## config.mk

```make
export PLATFORM = ihp-sg13g2
export DESIGN_NAME = alu_chain_ctrl_flat
export DESIGN_NICKNAME = d
export VERILOG_FILES = /design/src/rtl/alu_chain_ctrl_if.sv /design/src/rtl/alu_chain_ctrl.sv /design/src/flat_wrapper.sv
export SDC_FILE = /design/constraint.sdc
export NUM_CORES = 1
export LEC_CHECK = 0
export ABC_AREA = 1
export BUFFER_PORTS_ARGS = -buffer_cell sg13g2_buf_2
export CORE_AREA = 35 35 188 153
export CTS_BUF_LIST = sg13g2_buf_16
export CTS_CLUSTER_SIZE = 7
export DETAILED_ROUTE_END_ITERATION = 16
export DIE_AREA = 0 0 223 188
export PLACE_DENSITY = 0.57
export REMOVE_ABC_BUFFERS = 1
export SYNTH_ARGS = -nofsm -noshare
export SYNTH_HDL_FRONTEND = slang
export SYNTH_SLANG_ARGS = --single-unit
```

## constraint.sdc

```tcl
create_clock -name clk -period 1.7 [get_ports clk]
set_input_delay 0.17 -clock clk [delete_from_list [all_inputs] [get_ports clk]]
set_output_delay 0.17 -clock clk [all_outputs]
set_load 0.02 [all_outputs]
```

## src/rtl/alu_chain_ctrl_if.sv

```systemverilog
// Command / ALU / result bus of the multi-nibble ALU sequencer.
// master = environment side (command source, ALU, result sink); slave = sequencer.
interface alu_chain_ctrl_if #(
    parameter int W = 16
);
    logic         cmd_valid;
    logic         cmd_ready;
    logic [W-1:0] cmd_a;
    logic [W-1:0] cmd_b;
    logic [2:0]   cmd_s;
    logic         cmd_cin;
    logic         cmd_chain;

    logic [3:0]   alu_a;
    logic [3:0]   alu_b;
    logic [2:0]   alu_s;
    logic         alu_cin;
    logic [3:0]   alu_f;
    logic         alu_cout;

    logic         res_valid;
    logic         res_ready;
    logic [W-1:0] res_f;
    logic         res_cout;
    logic         res_zero;

    modport master (
        output cmd_valid, cmd_a, cmd_b, cmd_s, cmd_cin, cmd_chain,
        output alu_f, alu_cout, res_ready,
        input  cmd_ready, alu_a, alu_b, alu_s, alu_cin,
        input  res_valid, res_f, res_cout, res_zero
    );

    modport slave (
        input  cmd_valid, cmd_a, cmd_b, cmd_s, cmd_cin, cmd_chain,
        input  alu_f, alu_cout, res_ready,
        output cmd_ready, alu_a, alu_b, alu_s, alu_cin,
        output res_valid, res_f, res_cout, res_zero
    );
endinterface

```

## src/rtl/alu_chain_ctrl.sv

```systemverilog
// Sequences a wide command through a 4-bit ALU one nibble at a time (LSB first),
// optionally rippling carry between nibbles, and assembles the wide result.
module alu_chain_ctrl #(
    parameter int NIBBLES = 4,
    parameter int ALU_LAT = 1
) (
    input logic             clk,
    input logic             reset,
    alu_chain_ctrl_if.slave bus
);
    localparam int KW = (NIBBLES > 1) ? $clog2(NIBBLES) : 1;
    localparam int CW = 2;
    localparam logic [KW-1:0] K_LAST = KW'(NIBBLES - 1);
    localparam logic [CW-1:0] C_LAST = CW'(ALU_LAT);

    typedef enum logic [1:0] {IDLE = 2'd0, EXEC = 2'd1, DONE = 2'd2} state_t;

    typedef struct packed {
        logic [NIBBLES-1:0][3:0] a;
        logic [NIBBLES-1:0][3:0] b;
        logic                    cin;
        logic                    chain;
    } cmd_t;

    state_t                  state, state_nxt;
    cmd_t                    cmd_q;
    logic [KW-1:0]           k, k_inc;
    logic [CW-1:0]           cnt;
    logic [NIBBLES-1:0][3:0] res_q, res_nxt;
    logic                    res_cout_q, res_zero_q;
    logic [3:0]              alu_a_q, alu_b_q, nxt_a, nxt_b;
    logic [2:0]              alu_s_q;
    logic                    alu_cin_q;
    logic                    accept, capture, last;

    always_ff @(posedge clk or negedge reset) begin
        if (!reset) state <= IDLE;
        else        state <= state_nxt;
    end

    always_comb begin
        state_nxt     = state;
        bus.cmd_ready = 1'b0;
        bus.res_valid = 1'b0;
        accept        = 1'b0;
        capture       = 1'b0;
        case (state)
            IDLE: begin
                bus.cmd_ready = 1'b1;
                if (bus.cmd_valid) begin
                    accept    = 1'b1;
                    state_nxt = EXEC;
                end
            end
            EXEC: begin
                if (cnt == C_LAST) begin
                    capture = 1'b1;
                    if (last) state_nxt = DONE;
                end
            end
            DONE: begin
                bus.res_valid = 1'b1;
                if (bus.res_ready) state_nxt = IDLE;
            end
            default: state_nxt = IDLE;
        endcase
    end

    assign last  = (k == K_LAST);
    assign k_inc = last ? k : k + 1'b1;

    // Operand nibble for the next issue, picked from the latched command.
    always_comb begin
        nxt_a = '0;
        nxt_b = '0;
        for (int i = 0; i < NIBBLES; i++) begin
            if (KW'(i) == k_inc) begin
                nxt_a = cmd_q.a[i];
                nxt_b = cmd_q.b[i];
            end
        end
    end

    for (genvar i = 0; i < NIBBLES; i++) begin : g_nib
        assign res_nxt[i] = (capture && k == KW'(i)) ? bus.alu_f : res_q[i];
    end

    always_ff @(posedge clk or negedge reset) begin
        if (!reset) begin
            cmd_q      <= '0;
            k          <= '0;
            cnt        <= '0;
            res_q      <= '0;
            res_cout_q <= 1'b0;
            res_zero_q <= 1'b0;
            alu_a_q    <= '0;
            alu_b_q    <= '0;
            alu_s_q    <= '0;
            alu_cin_q  <= 1'b0;
        end else if (accept) begin
            cmd_q.a     <= bus.cmd_a;
            cmd_q.b     <= bus.cmd_b;
            cmd_q.cin   <= bus.cmd_cin;
            cmd_q.chain <= bus.cmd_chain;
            alu_a_q     <= bus.cmd_a[3:0];
            alu_b_q     <= bus.cmd_b[3:0];
            alu_s_q     <= bus.cmd_s;
            alu_cin_q   <= bus.cmd_cin;
            k           <= '0;
            cnt         <= '0;
        end else if (state == EXEC) begin
            if (capture) begin
                res_q <= res_nxt;
                cnt   <= '0;
                if (last) begin
                    res_cout_q <= bus.alu_cout;
                    // Zero flag judged on the fully assembled word, including this nibble.
                    res_zero_q <= (res_nxt == '0);
                end else begin
                    k         <= k_inc;
                    alu_a_q   <= nxt_a;
                    alu_b_q   <= nxt_b;
                    alu_cin_q <= cmd_q.chain ? bus.alu_cout : cmd_q.cin;
                end
            end else begin
                cnt <= cnt + 1'b1;
            end
        end
    end

    assign bus.alu_a    = alu_a_q;
    assign bus.alu_b    = alu_b_q;
    assign bus.alu_s    = alu_s_q;
    assign bus.alu_cin  = alu_cin_q;
    assign bus.res_f    = res_q;
    assign bus.res_cout = res_cout_q;
    assign bus.res_zero = res_zero_q;
endmodule

```

## src/flat_wrapper.sv

```systemverilog
// flat-port wrapper written by rule: the top's interface ports become plain ports
module alu_chain_ctrl_flat 
#(
    parameter int NIBBLES = 4,
    parameter int ALU_LAT = 1
)
  (clk, reset, bus_cmd_valid, bus_cmd_a, bus_cmd_b, bus_cmd_s, bus_cmd_cin, bus_cmd_chain, bus_alu_f, bus_alu_cout, bus_res_ready, bus_cmd_ready, bus_alu_a, bus_alu_b, bus_alu_s, bus_alu_cin, bus_res_valid, bus_res_f, bus_res_cout, bus_res_zero);
  alu_chain_ctrl_if #(.W((4 * NIBBLES))) bus_i ();
  input logic clk;
  input logic reset;
  input wire logic [$bits(bus_i.cmd_valid)-1:0] bus_cmd_valid;
  input wire logic [$bits(bus_i.cmd_a)-1:0] bus_cmd_a;
  input wire logic [$bits(bus_i.cmd_b)-1:0] bus_cmd_b;
  input wire logic [$bits(bus_i.cmd_s)-1:0] bus_cmd_s;
  input wire logic [$bits(bus_i.cmd_cin)-1:0] bus_cmd_cin;
  input wire logic [$bits(bus_i.cmd_chain)-1:0] bus_cmd_chain;
  input wire logic [$bits(bus_i.alu_f)-1:0] bus_alu_f;
  input wire logic [$bits(bus_i.alu_cout)-1:0] bus_alu_cout;
  input wire logic [$bits(bus_i.res_ready)-1:0] bus_res_ready;
  output wire logic [$bits(bus_i.cmd_ready)-1:0] bus_cmd_ready;
  output wire logic [$bits(bus_i.alu_a)-1:0] bus_alu_a;
  output wire logic [$bits(bus_i.alu_b)-1:0] bus_alu_b;
  output wire logic [$bits(bus_i.alu_s)-1:0] bus_alu_s;
  output wire logic [$bits(bus_i.alu_cin)-1:0] bus_alu_cin;
  output wire logic [$bits(bus_i.res_valid)-1:0] bus_res_valid;
  output wire logic [$bits(bus_i.res_f)-1:0] bus_res_f;
  output wire logic [$bits(bus_i.res_cout)-1:0] bus_res_cout;
  output wire logic [$bits(bus_i.res_zero)-1:0] bus_res_zero;
  assign bus_i.cmd_valid = bus_cmd_valid;
  assign bus_i.cmd_a = bus_cmd_a;
  assign bus_i.cmd_b = bus_cmd_b;
  assign bus_i.cmd_s = bus_cmd_s;
  assign bus_i.cmd_cin = bus_cmd_cin;
  assign bus_i.cmd_chain = bus_cmd_chain;
  assign bus_i.alu_f = bus_alu_f;
  assign bus_i.alu_cout = bus_alu_cout;
  assign bus_i.res_ready = bus_res_ready;
  assign bus_cmd_ready = bus_i.cmd_ready;
  assign bus_alu_a = bus_i.alu_a;
  assign bus_alu_b = bus_i.alu_b;
  assign bus_alu_s = bus_i.alu_s;
  assign bus_alu_cin = bus_i.alu_cin;
  assign bus_res_valid = bus_i.res_valid;
  assign bus_res_f = bus_i.res_f;
  assign bus_res_cout = bus_i.res_cout;
  assign bus_res_zero = bus_i.res_zero;
  alu_chain_ctrl #(.NIBBLES(NIBBLES), .ALU_LAT(ALU_LAT)) u_core (.clk(clk), .reset(reset), .bus(bus_i));
endmodule
```

---- Word-level counts from Yosys, hierarchy flattened ----
Cells that the tools add are included.
storage, ports and cells
  bits in registers ....................... 70
  bits of input ports ..................... 46
  output and inout bits ................... 32
  word-level logic and storage cells ...... 98
cells by class
  add/sub/neg operators ................... 2
  equality and inequality tests ........... 14
  muxes and demuxes ....................... 44
  bitwise operators ....................... 1
  reduce and logical (&&, ||, !) cells .... 14
operators with widths
  operator                                        count
  2-to-1 mux 4 bit                                20
  2-to-1 mux 2 bit                                12
  zero test 16 bit                                1
  2-to-1 mux 1 bit                                11
  AND reduction 4 bit                             2
  == test 2 x 1 -> 1 bit (second input constant)  3
  == test 2 bit (second input constant)           3
  zero test 2 bit                                 3
  != test 2 x 1 -> 1 bit (second input constant)  3
  case mux 2 bit (3 select lines)                 1
  AND reduction 3 bit                             2
  adder 2 x 1 -> 2 bit (second input constant)    2
  == test 2 bit (first input constant)            2
  logical AND 1 bit                               4
  != test 2 bit (second input constant)           2
  nonzero test 2 bit                              2
  == test 1 x 2 -> 1 bit (first input constant)   1
  NOT 1 bit                                       1

---- Logic depth before layout (Yosys ltp) ----
Gate-level depths: netlist of the first run.
  word-level depth ........................ 11
  gate-level depth with buffers ........... 11

---- Least setup slack after synthesis of the first run ----
Ideal clock, no wire load.
  path type ............................... reg-to-reg
  start point ............................. register u_core.state[1]
  end point ............................... register u_core.alu_a_q[0] (netlist: u_core.bus.alu_a[0])
  setup time .............................. 126 ps
  arrival ................................. 918 ps
  slack ................................... 656 ps
  stages on the path, launching flop included .. 9
  buffers on the path ..................... 2
  period minus slack after synthesis ...... 1044 ps
  path through ............................ dfrbpq_1 > nor2_1 > nand2_1 > buf_2 > nand2_1 > inv_2 > buf_4 > a21oi_1 > a22oi_1
on the way
  longest elaborated chain between the ends .. 4
  elaborated cells on any way between the ends .. 9
  those cells by class .................... eq/ne (2); mux (3); reduce/logical (4)
ends and longest elaborated chain
  element                                                                        RTL line                                     source
  start, declared                                                                alu_chain_ctrl.sv:25                         state_t state, state_nxt;
  start signal, assigned                                                         alu_chain_ctrl.sv:38                         else state <= state_nxt;
  == test 2 x 1 -> 1 bit or zero test 2 bit (tied branches)                      alu_chain_ctrl.sv:47, alu_chain_ctrl.sv:111
  2-to-1 mux 1 bit                                                               alu_chain_ctrl.sv:47                         case (state)
  nonzero test 2 bit (no source line) or != test 2 x 1 -> 1 bit (tied branches)  n/a
  AND reduction 3 bit (no source line)                                           n/a
  end signal, assigned                                                           alu_chain_ctrl.sv:105                        alu_a_q <= bus.cmd_a[3:0];
  end signal, assigned                                                           alu_chain_ctrl.sv:121                        alu_a_q <= nxt_a;
  end, declared                                                                  alu_chain_ctrl.sv:31                         logic [3:0] alu_a_q, alu_b_q, nxt_a, nxt_b;
Parallel ways exist; a longest one is shown, timed or not.
A chain may end at the register's enable or synchronous reset.

---- Worst setup path after layout of the first run ----
  start point ............................. register u_core.state[0]
  end point ............................... register u_core.alu_a_q[1] (netlist: u_core.bus.alu_a[1])
Same word-level chain as after synthesis.

==> results of run 1 <==
cells by family after synthesis:
| logic type | synth area share [%] |
|---|---|
| buffers and inverters | 5.80 |
| AND/OR/NAND/NOR | 19.5 |
| AO/OA/AOI/OAI | 6.39 |
| flip-flops | 58.5 |
| multiplexers | 9.79 |
worst paths after layout:
path,end,startpoint,slack (ps),cells after the start
min reg2reg,u_core.bus.alu_b[2],u_core.bus.alu_b[2],280,2
max,u_core.bus.alu_a[1],u_core.state[0],400,8
max in group asynchronous,u_core.bus.res_f[15],reset,940,3
min,u_core.k[1],bus_cmd_valid,130,2
max reg2reg,u_core.bus.alu_a[1],u_core.state[0],400,8
min in group asynchronous,u_core.cmd_q[15],reset,210,1
sequential cells by signal (all words and copies together) (netlist names):
| register | cells |
|---|---|
| u_core.bus.res_cout | 1 |
| u_core.cnt | 2 |
| u_core.bus.alu_b | 4 |
| u_core.bus.res_f | 16 |
| u_core.bus.res_zero | 1 |
| u_core.bus.alu_a | 4 |
| u_core.cmd_q | 26 |
| u_core.k | 2 |
| u_core.bus.alu_s | 3 |
| u_core.state | 2 |
| u_core.bus.alu_cin | 1 |
per-stage QoR:
step	TNS (ps)	util (%)	power [mW]	cell area (um2)	instances
finish	0	38.8	7.12	6720	388
global route	0	38.8	7.51	6720	388
CTS	0	38.8	7.22	6720	388
detailed placement	0	34.3	5.22	5940	369
global placement	0	34.3	5.20	5940	369
floorplan	-3430	-	4.45	5050	265
critical path: stages, from the launching register on:
cell	delay (ps)
dfrbpq_1	210
nor2_1	130
nand2_1	150
buf_1	140
buf_1	140
buf_1	190
nor2b_1	90
nor3_1	50
a21oi_1	70
layout make-up:
cell class	count	area, um2
repair buffers	104	896
clock inverters	2	10.9
clock buffers	17	771
fillers	1113	10600
flip-flops and latches	62	3040
inverters	26	158
multi-input cells	177	1850
metal layers:
metal / part of all wire, % / up-vias / GRT usage (%)
Metal2: 50 / 980 / 8.72
Metal5: 0 / - / 0
Metal1: - / 1190 / -
Metal4: 0.11 / 0 / 0
Metal3: 50 / 12 / 7.42
power by group through the flow:
| stage | clock network, mW | logic (mW) | registers [mW] |
|---|---|---|---|
| after global placement | 0 | 1.95 | 3.25 |
| final | 1.98 | 1.90 | 3.24 |
| after detailed placement | 0 | 1.96 | 3.26 |
| after CTS | 2.00 | 1.97 | 3.25 |
| after floorplan | 0 | 1.06 | 3.39 |
| after global routing | 2.06 | 2.15 | 3.30 |
layout by cell type, fill, tap and decap left out:
cell,n
mux2_1,28
buf_16,17
a22oi_1,8
nand4_1,1
nand3_1,19
nor3_1,7
dfrbpq_1,62
o21ai_1,6
inv_1,23
a221oi_1,1
nor2b_1,6
a21oi_1,18
nor2_2,11
buf_1,26
a21o_1,1
nand2_1,41
nor2_1,8
nand2_2,19
buf_2,78
inv_2,3
nand2b_1,3
inv_4,2
==> metrics.md, run 1 <==
| Metric | Value |
|---|---|
| Status | complete, but fails checks |
| Violated checks | fanout limit |
| Number of synthesized register bits | slightly above 60 |
| Critical Path AT | 1380 ps |
| CTS tree | built |
| Initial DRC Count | ~70 |
| Die W | 223 um |
| Pre-CTS WS | 423 ps |
| Crit end category | register |
| Minimum clock period after layout | 1300 ps |
| Max-fanout violation count | 1 |
| Htree depth | 4 |
| Synth top area share | about three fifths |
| Layout Nets | approximately 430 |
| Detailed Route WL | 12,400 um |
| CP startpoint kind | register |
| Synth unique cells | 24 |
| CTS Buf Count | 17 |
| Final hold slack | around 130 ps |
| DRT Pass-1 Iters | 4 |
| Share of cells above drive strength 1 | 33.5% |
| IO Count | 78 |
| Crit Path Class | register to register |
| Clock slew at reported path FFs | 20 ps |
| RSZ-0062 raised after global routing | no |
| Via count | 2,182 |
| Clk root buf | buf_16 |
| Clk sinks | 62 |
| Pwr Density | 1060 nW/um2 |
| Area leader, netlist | dfrbpq_1 |
| Die H | 188 um |
| Main synth FF type | dfrbpq_1 |
| Final setup viols | 0 |
| Row count | 30 |
| Top-count cell post-synth | dfrbpq_1 |
| Latest clock arrival within the worst-skew pair | 210 ps |
| Slew @ Worst Pin | 239 ps |
| Max Cap Viol | 0 |
| Cts hold-fix bufs | 0 |
| Clock Power Share | 27.8% |
| Internal power | 5.22 mW |
| Max Slew Vio Count | 0 |
| Largest buffer count on any clock path | 2 |
| Final setup margin | 396 ps |
| List of most frequent post-synthesis cells | 62 x dfrbpq_1, 41 x nand2_1, 28 x mux2_1 |
| Leak | 703 nW |
| Core area | 17,300 um2 |
| Die Area | about 42,000 um2 |
| Tap cells | 0 |
| Worst vdd ir | ~0.013 V |
| Worst slew margin | 90.5% |
| # port buffers | 77 |
| Mean Syn Cell Area | about 19 um2 |
| Drc violations | 0 |
| Ant diodes | 0 |
| Initial antenna violation count | 0 |
| CP Max Fanout | 8 |
| Post-Synthesis Cells | 275 |
| Metal4 routed WL | 14 um |
| Congestion Overflow GR | 0 |
| Syn-to-layout area delta | 29.6% |
| Max Freq | between 0.7 and 0.8 GHz |
| Reg power frac | 45.5% |
| Switching part of the total | 26.6% |
| Postcts setup bufs | 0 |
| Wire length of the first global-routing pass | roughly 18,000 um |
| Tightest Hold Check Type | input pin to register |
| Hold Fails Final Rpt | 0 |
| Sequential element share of the synthesized area | 58.5% |
| Vias in the first global route | 2,479 |
| Initial core utilization | 30.0% |
| Largest net degree at the start of global routing | 17 |
| Worst Clk Skew | 2.69 ps |
| Post-DP HPWL | around 10,000 um |
| GP Congestion | 0.512 |
| WL/cell | 31.9 um |
| Dominant cells by area after synthesis | dfrbpq_1 59%, mux2_1 9.8%, nand2_1 5.7% |
| Critical path required time | about 1800 ps |
| Yosys Warn Count | 1 |
| CTS resizes | 0 |
| Mapped cell area | 5190 um2 |
| Sw power | 1.90 mW |
| Metal2 wire length | 6170 um |
| Combinational Power Share | about a quarter |
| GRT Util Overall | 4.01% |
| Fin crit share | 76.7% |
| Routed Antenna Nets | 0 |
| Metal3 WL | 6180 um |
| Via/cell ratio | 5.62 |
No activity file was read; power rests on OpenSTA's default activity.
==> inputs of run 2 (changes only) <==
--- a/config.mk
+++ b/config.mk
@@ -12,7 +12,7 @@
 export CTS_CLUSTER_SIZE = 7
 export DETAILED_ROUTE_END_ITERATION = 16
 export DIE_AREA = 0 0 223 188
-export PLACE_DENSITY = 0.57
+export PLACE_DENSITY = 0.59
 export REMOVE_ABC_BUFFERS = 1
 export SYNTH_ARGS = -nofsm -noshare
 export SYNTH_HDL_FRONTEND = slang
==> constraint.sdc (replaced) <==
create_clock -name clk -period 1.2 [get_ports clk]
set_input_delay 0.12 -clock clk [delete_from_list [all_inputs] [get_ports clk]]
set_output_delay 0.12 -clock clk [all_outputs]
set_load 0.02 [all_outputs]
==> metrics.md, run 2 (same netlist as run 1, synthesis figures left out) <==
| Metric | Value |
|---|---|
| Initial antenna violation count | 0 |
| Minimum clock period after layout | 1110 ps |
| Status | complete, but fails checks |
| Metal4 routed WL | 77 um |
| Ant diodes | 0 |
| Most frequent cells in the layout | 86 x buf_2, 62 x dfrbpq_1, 40 x nand2_1 |
| Drc violations | 0 |
| Vias in the first global route | 2,483 |
| Clock slew at reported path FFs | 20 ps |
| Clk root buf | buf_16 |
| Post-route cell area | 6930 um2 |
| Core area | 17,300 um2 |
| Share of cells above drive strength 1 | 34.7% |
| Worst slew margin | 91.0% |
| Tap cells | 0 |
| Worst vdd ir | 0.0348 V |
| Routed Antenna Nets | 0 |
| Final hold slack | 79.9 ps |
| Wire length of the first global-routing pass | between 15,000 and 20,000 um |
| Initial core utilization | around 30% |
| Metal2 wire length | 6470 um |
| Fin crit share | 92.2% |
| CP Max Fanout | 7 |
| IO Count | a little under 80 |
| Post-DP HPWL | 10,100 um |
| GRT Util Overall | 3.86% |
| Largest reg by FF count | u_core.cmd_q |
| Htree depth | 4 |
| # port buffers | 77 |
| Critical Path AT | between 1000 and 1500 ps |
| Latest clock arrival within the worst-skew pair | 210 ps |
| Pwr Density | 1480 nW/um2 |
| Largest buffer count on any clock path | 2 |
| Via/cell ratio | 5.49 |
| Die H | ~190 um |
| DRT Pass-1 Iters | 4 |
| Row count | 30 |
| Final Power | 10.3 mW |
| Worst Clk Skew | 6.06 ps |
| Crit Path Class | register to register |
| Clk sinks | 62 |
| Max Freq | 0.904 GHz |
| Die Area | 41,900 um2 |
| Final setup viols | 0 |
| Max Slew Vio Count | 0 |
| Metal3 WL | 5490 um |
| Critical path required time | 1280 ps |
| RSZ-0062 raised after global routing | no |
| Most common cell after layout, fill and taps aside | buf_2 |
| Syn-to-layout area delta | 33.5% |
| CTS tree | built |
| Die W | approximately 220 um |
| Slew @ Worst Pin | 225 ps |
| Tightest Hold Check Type | input pin to register |
| CP startpoint kind | register |
| WL/cell | between 20 and 30 um |
| Hold Fails Final Rpt | 0 |
| Max-fanout violation count | 1 |
| Max Cap Viol | 0 |
| Violated checks | fanout limit |
| Max FFs per register | 26 |
| Congestion Overflow GR | 0 |
| Largest net degree at the start of global routing | 17 |
| Placed Area | 6050 um2 |
| Detailed Route WL | 12,000 um |
| Layout Nets | 455 |
| CTS Buf Count | 17 |
| GP Congestion | 0.514 |
| Via count | roughly 2,200 |
| Leak | 697 nW |
| Initial DRC Count | 64 |
| Crit end category | register |
==> run 2: cell types whose count changed in the layout (fill, tap and decap cells not counted), sizes merged <==
cell and delta:
buf +21
==> run 2: worst max-delay path: stages, from the launching register on <==
cell and delay (ps):
dfrbpq_1 210, nor2_1 130, nand2_2 120, buf_4 120
buf_1 160, nor2b_1 110, nor3_1 60, a21oi_1 70
==> run 2: power breakdown <==
group          internal (mW)  switching (mW)  total, mW
Combinational           1.29            1.61       2.90
Sequential              4.22           0.369       4.59
Clock                   2.04           0.731       2.77
==> run 2: layout make-up <==
type	instances	area, um2
multi-input cells	177	1850
clock buffers	17	771
clock inverters	2	10.9
fillers	1089	10400
repair buffers	125	1090
flip-flops and latches	62	3040
inverters	26	158
==> run 2: repair_timing <==
action                     4_1_cts  5_1_grt
resized for setup                0        2
setup buffers                    0       11
setup endpoints to repair        0        6
hold buffers                     0        0
==> run 2: per-layer routing <==
layer,global-route usage (%),vias up,share of wire [%]
Metal1,-,1229,-
Metal2,9.01,1005,54
Metal3,6.61,13,46
Metal4,0,0,0.64
Metal5,0,-,0
==> run 2: final timing paths <==
check / start / to / slack [ps] / depth (start not counted)
max in group asynchronous: reset / u_core.cmd_q[9] / 690 / 3
worst max register to register: u_core.state[1] / u_core.bus.alu_a[1] / 90 / 7
worst min-delay path: bus_cmd_valid / u_core.k[1] / 80 / 2
worst min register to register: u_core.bus.alu_a[2] / u_core.bus.alu_a[2] / 290 / 2
min in group asynchronous: reset / u_core.state[1] / 150 / 1
worst max-delay path: u_core.state[1] / u_core.bus.alu_a[1] / 90 / 7
==> run 2: metrics by stage <==
stage / setup WS (ps) / utilization (%) / instances / TNS, ps
final: 93.4 / 40.0 / 409 / 0
after global routing: 0.361 / 40.0 / 409 / 0
after CTS: 12.8 / 39.5 / 398 / 0
after global placement: 74.5 / 35.0 / 379 / 0
after floorplan: -835 / - / 265 / -24050
after detailed placement: 20.7 / 35.0 / 379 / 0
==> inputs of run 3 (changes only) <==
--- a/config.mk
+++ b/config.mk
@@ -5,13 +5,12 @@
 export SDC_FILE = /design/constraint.sdc
 export NUM_CORES = 1
 export LEC_CHECK = 0
-export ABC_AREA = 1
 export BUFFER_PORTS_ARGS = -buffer_cell sg13g2_buf_2
-export CORE_AREA = 35 35 188 153
+export CORE_AREA = 35 35 186 151
 export CTS_BUF_LIST = sg13g2_buf_16
 export CTS_CLUSTER_SIZE = 7
 export DETAILED_ROUTE_END_ITERATION = 16
-export DIE_AREA = 0 0 223 188
+export DIE_AREA = 0 0 221 186
 export PLACE_DENSITY = 0.59
 export REMOVE_ABC_BUFFERS = 1
 export SYNTH_ARGS = -nofsm -noshare
==> metrics.md, run 3 <==
| Metric | Value |
|---|---|
| Top-count cell post-synth | dfrbpq_1 |
| CTS tree | built |
| Syn-to-layout area delta | 33.1% |
| Clock Power Share | 28.0% |
| Max FFs per register | 26 |
| Congestion Overflow GR | 0 |
| Largest net degree at the start of global routing | 17 |
| Mapped cell area | approximately 5000 um2 |
| List of most frequent post-synthesis cells | 62 x dfrbpq_1, 47 x mux2_1, 24 x nand2_1 |
| Detailed Route WL | 11,300 um |
| CP startpoint kind | register |
| Max stage delay on crit path | 230 ps |
| Via count | 1,956 |
| Critical path required time | 1290 ps |
| Internal power | 7.55 mW |
| Metal3 WL | 5420 um |
| Initial DRC Count | 56 |
| Routed Antenna Nets | 0 |
| Cells after DPL | 331 |
| Most frequent cells in the layout | 85 x buf_2, 62 x dfrbpq_1, 47 x mux2_1 |
| Max Freq | 0.907 GHz |
| Wire length of the first global-routing pass | 16,700 um |
| # port buffers | 77 |
| Cts hold-fix bufs | 0 |
| Latest clock arrival within the worst-skew pair | about 210 ps |
| Synth unique cells | 23 |
| Combinational Power Share | 26.0% |
| CP Max Fanout | 5 |
| Vias in the first global route | 2,240 |
| Htree depth | 4 |
| Tap cells | 0 |
| Share of cells above drive strength 1 | 31.3% |
| Violated checks | fanout limit |
| Post-Synthesis Cells | 234 |
| Drc violations | 0 |
| Hold_sp | bus_cmd_a[8] |
| Initial core utilization | 30.3% |
| IO Count | 78 |
| Leak | ~670 nW |
| Cell Chain, Critical Path | nand3b_1, nor3_1, and2_1, mux2_1 |
| Main synth FF type | dfrbpq_1 |
| Critical Path Slowest Stage Cell | and2_1 |
| Yosys Warn Count | 1 |
| Layout Nets | 398 |
| Sequential element share of the synthesized area | 60.7% |
| Area leader, netlist | dfrbpq_1 |
| WL/cell | 32.2 um |
| Max Slew Vio Count | 0 |
| Initial antenna violation count | 0 |
| Final setup margin | about 98 ps |
| Dominant cells by area after synthesis | dfrbpq_1 61%, mux2_1 17%, o21ai_1 3.6% |
| RSZ-0062 raised after global routing | no |
| Metal2 wire length | 5900 um |
| DRT Pass-1 Iters | 3 |
| Worst Hold Path Cells | 2 |
| Max-fanout violation count | 1 |
| Placed Area | 5870 um2 |
| Largest buffer count on any clock path | 2 |
| Via/cell ratio | 5.56 |
| Status | complete, but fails checks |
| Crit Path Class | register to register |
| WHS Endpoint | u_core.cmd_q[26] |
| Clock slew at reported path FFs | 20 ps |
| Reg2Reg Setup Slack | 100 ps |
| Pwr Density | ~1500 nW/um2 |
| Tightest Hold Check Type | input pin to register |
| FF-to-FF path depth | 4 |
| Clk root buf | buf_16 |
| Worst vdd ir | around 0.025 V |
| Die Area | slightly above 40,000 um2 |
| Reg-to-reg startpoint | u_core.cnt[0] |
| Number of synthesized register bits | 62 |
| Ant diodes | 0 |
| Largest reg by FF count | u_core.cmd_q |
| Postcts setup bufs | 0 |
| Post-route cell area | between 6000 and 7000 um2 |
| Core area | 16,500 um2 |
| Slew @ Worst Pin | 214 ps |
| GP Congestion | 0.515 |
| Worst Clk Skew | between 7 and 8 ps |
| Most common cell after layout, fill and taps aside | buf_2 |
| Max Cap Viol | 0 |
| Die W | 221 um |
| Critical Path AT | 1190 ps |
| Row count | 29 |
| CTS resizes | 0 |
| Mean Syn Cell Area | 21.4 um2 |
| Worst r2r dst | u_core.bus.res_f[5] |
| Core Util, Final | approximately two fifths |
| Sw power | 2.39 mW |
| CTS Buf Count | 17 |
| Hold Fails Final Rpt | 0 |
| Reg power frac | 46.0% |
| Switching part of the total | roughly 24% |
| Pre-CTS WS | 93.9 ps |
| Synth top area share | 60.7% |
| Die H | between 150 and 200 um |
| Worst slew margin | 91.5% |
| Final Non-Filler Cells | 352 |
| Final setup viols | 0 |
| Minimum clock period after layout | 1100 ps |
| GRT Util Overall | ~3.8% |
| Fillers | about 1,000 |
| Crit end category | register |
| Sum Neg Setup Slack | 0 ps |
| Metal4 routed WL | 16 um |
| Clk sinks | 62 |
| Post-DP HPWL | 9300 um |
| Fin crit share | 91.8% |
-- run 3: changes by cell type after synthesis, moves of 4 or more --
cell,change
mux2_1,+19
nand2_2,-19
nand3_1,-19
inv_1,-18
nand2_1,-17
o21ai_1,+14
and2_1,+10
nor2_2,-10
a22oi_1,-5
nor2b_1,+4
nor3_1,-4
-- run 3: power by group through the flow --
stage	Sequential, mW	Combinational [mW]	Clock, mW
3_5_place_dp	4.62	2.63	0
6_report	4.57	2.58	2.79
4_1_cts	4.60	2.64	2.82
5_1_grt	4.67	2.89	2.91
3_3_place_gp	4.60	2.61	0
2_1_floorplan	4.83	1.33	0
-- run 3: final cells by class --
| type | instances | area, um2 | share of cell area [%] |
|---|---|---|---|
| sequential | 62 | 3040 | 45.6 |
| multi-input combinational | 156 | 1830 | 27.5 |
| timing repair buffer | 112 | 998 | 15.0 |
| inverter | 3 | 16.3 | 0.245 |
| clock buffer | 17 | 771 | 11.6 |
| clock inverter | 2 | 10.9 | 0.163 |
-- run 3: through the flow --
step | hold WS [ps] | power, mW
6_report | 96.6 | 9.94
5_1_grt | 64.0 | 10.5
4_1_cts | 78.8 | 10.1
3_5_place_dp | 271 | 7.24
3_3_place_gp | 271 | 7.21
2_1_floorplan | 217 | 6.16
-- run 3: critical path, delay by kind of cell (launching register included) --
family / cells / cell delay, ps
and+or+nand+nor: 3 / 590
muxes: 1 / 190
DFF: 1 / 200
-- run 3: layer usage --
metal | global-route usage (%) | part of all wire, % | vias to the layer above
Metal1 | - | - | 1094
Metal2 | 8.91 | 52 | 860
Metal3 | 6.67 | 48 | 2
Metal4 | 0 | 0.14 | 0
Metal5 | 0 | 0 | -
-- run 3: cells by family after synthesis --
| family | synth area share [%] |
|---|---|
| DFF | 60.7 |
| buffers and inverters | 2.76 |
| muxes | 17.0 |
| AOI/OAI and AO/OA | 8.01 |
| and+or+nand+nor | 11.5 |
-- run 3: worst max path at each step --
stage	start	endpoint	slack, ps
floorplan	u_core.state[1]	u_core.bus.alu_cin	-450
global placement	u_core.cnt[0]	u_core.bus.res_f[5]	110
detailed placement	u_core.k[1]	u_core.bus.res_zero	90
CTS	u_core.cnt[0]	u_core.bus.alu_b[3]	70
global route	u_core.k[0]	u_core.bus.alu_b[0]	20
finish	u_core.cnt[0]	u_core.bus.res_f[5]	100
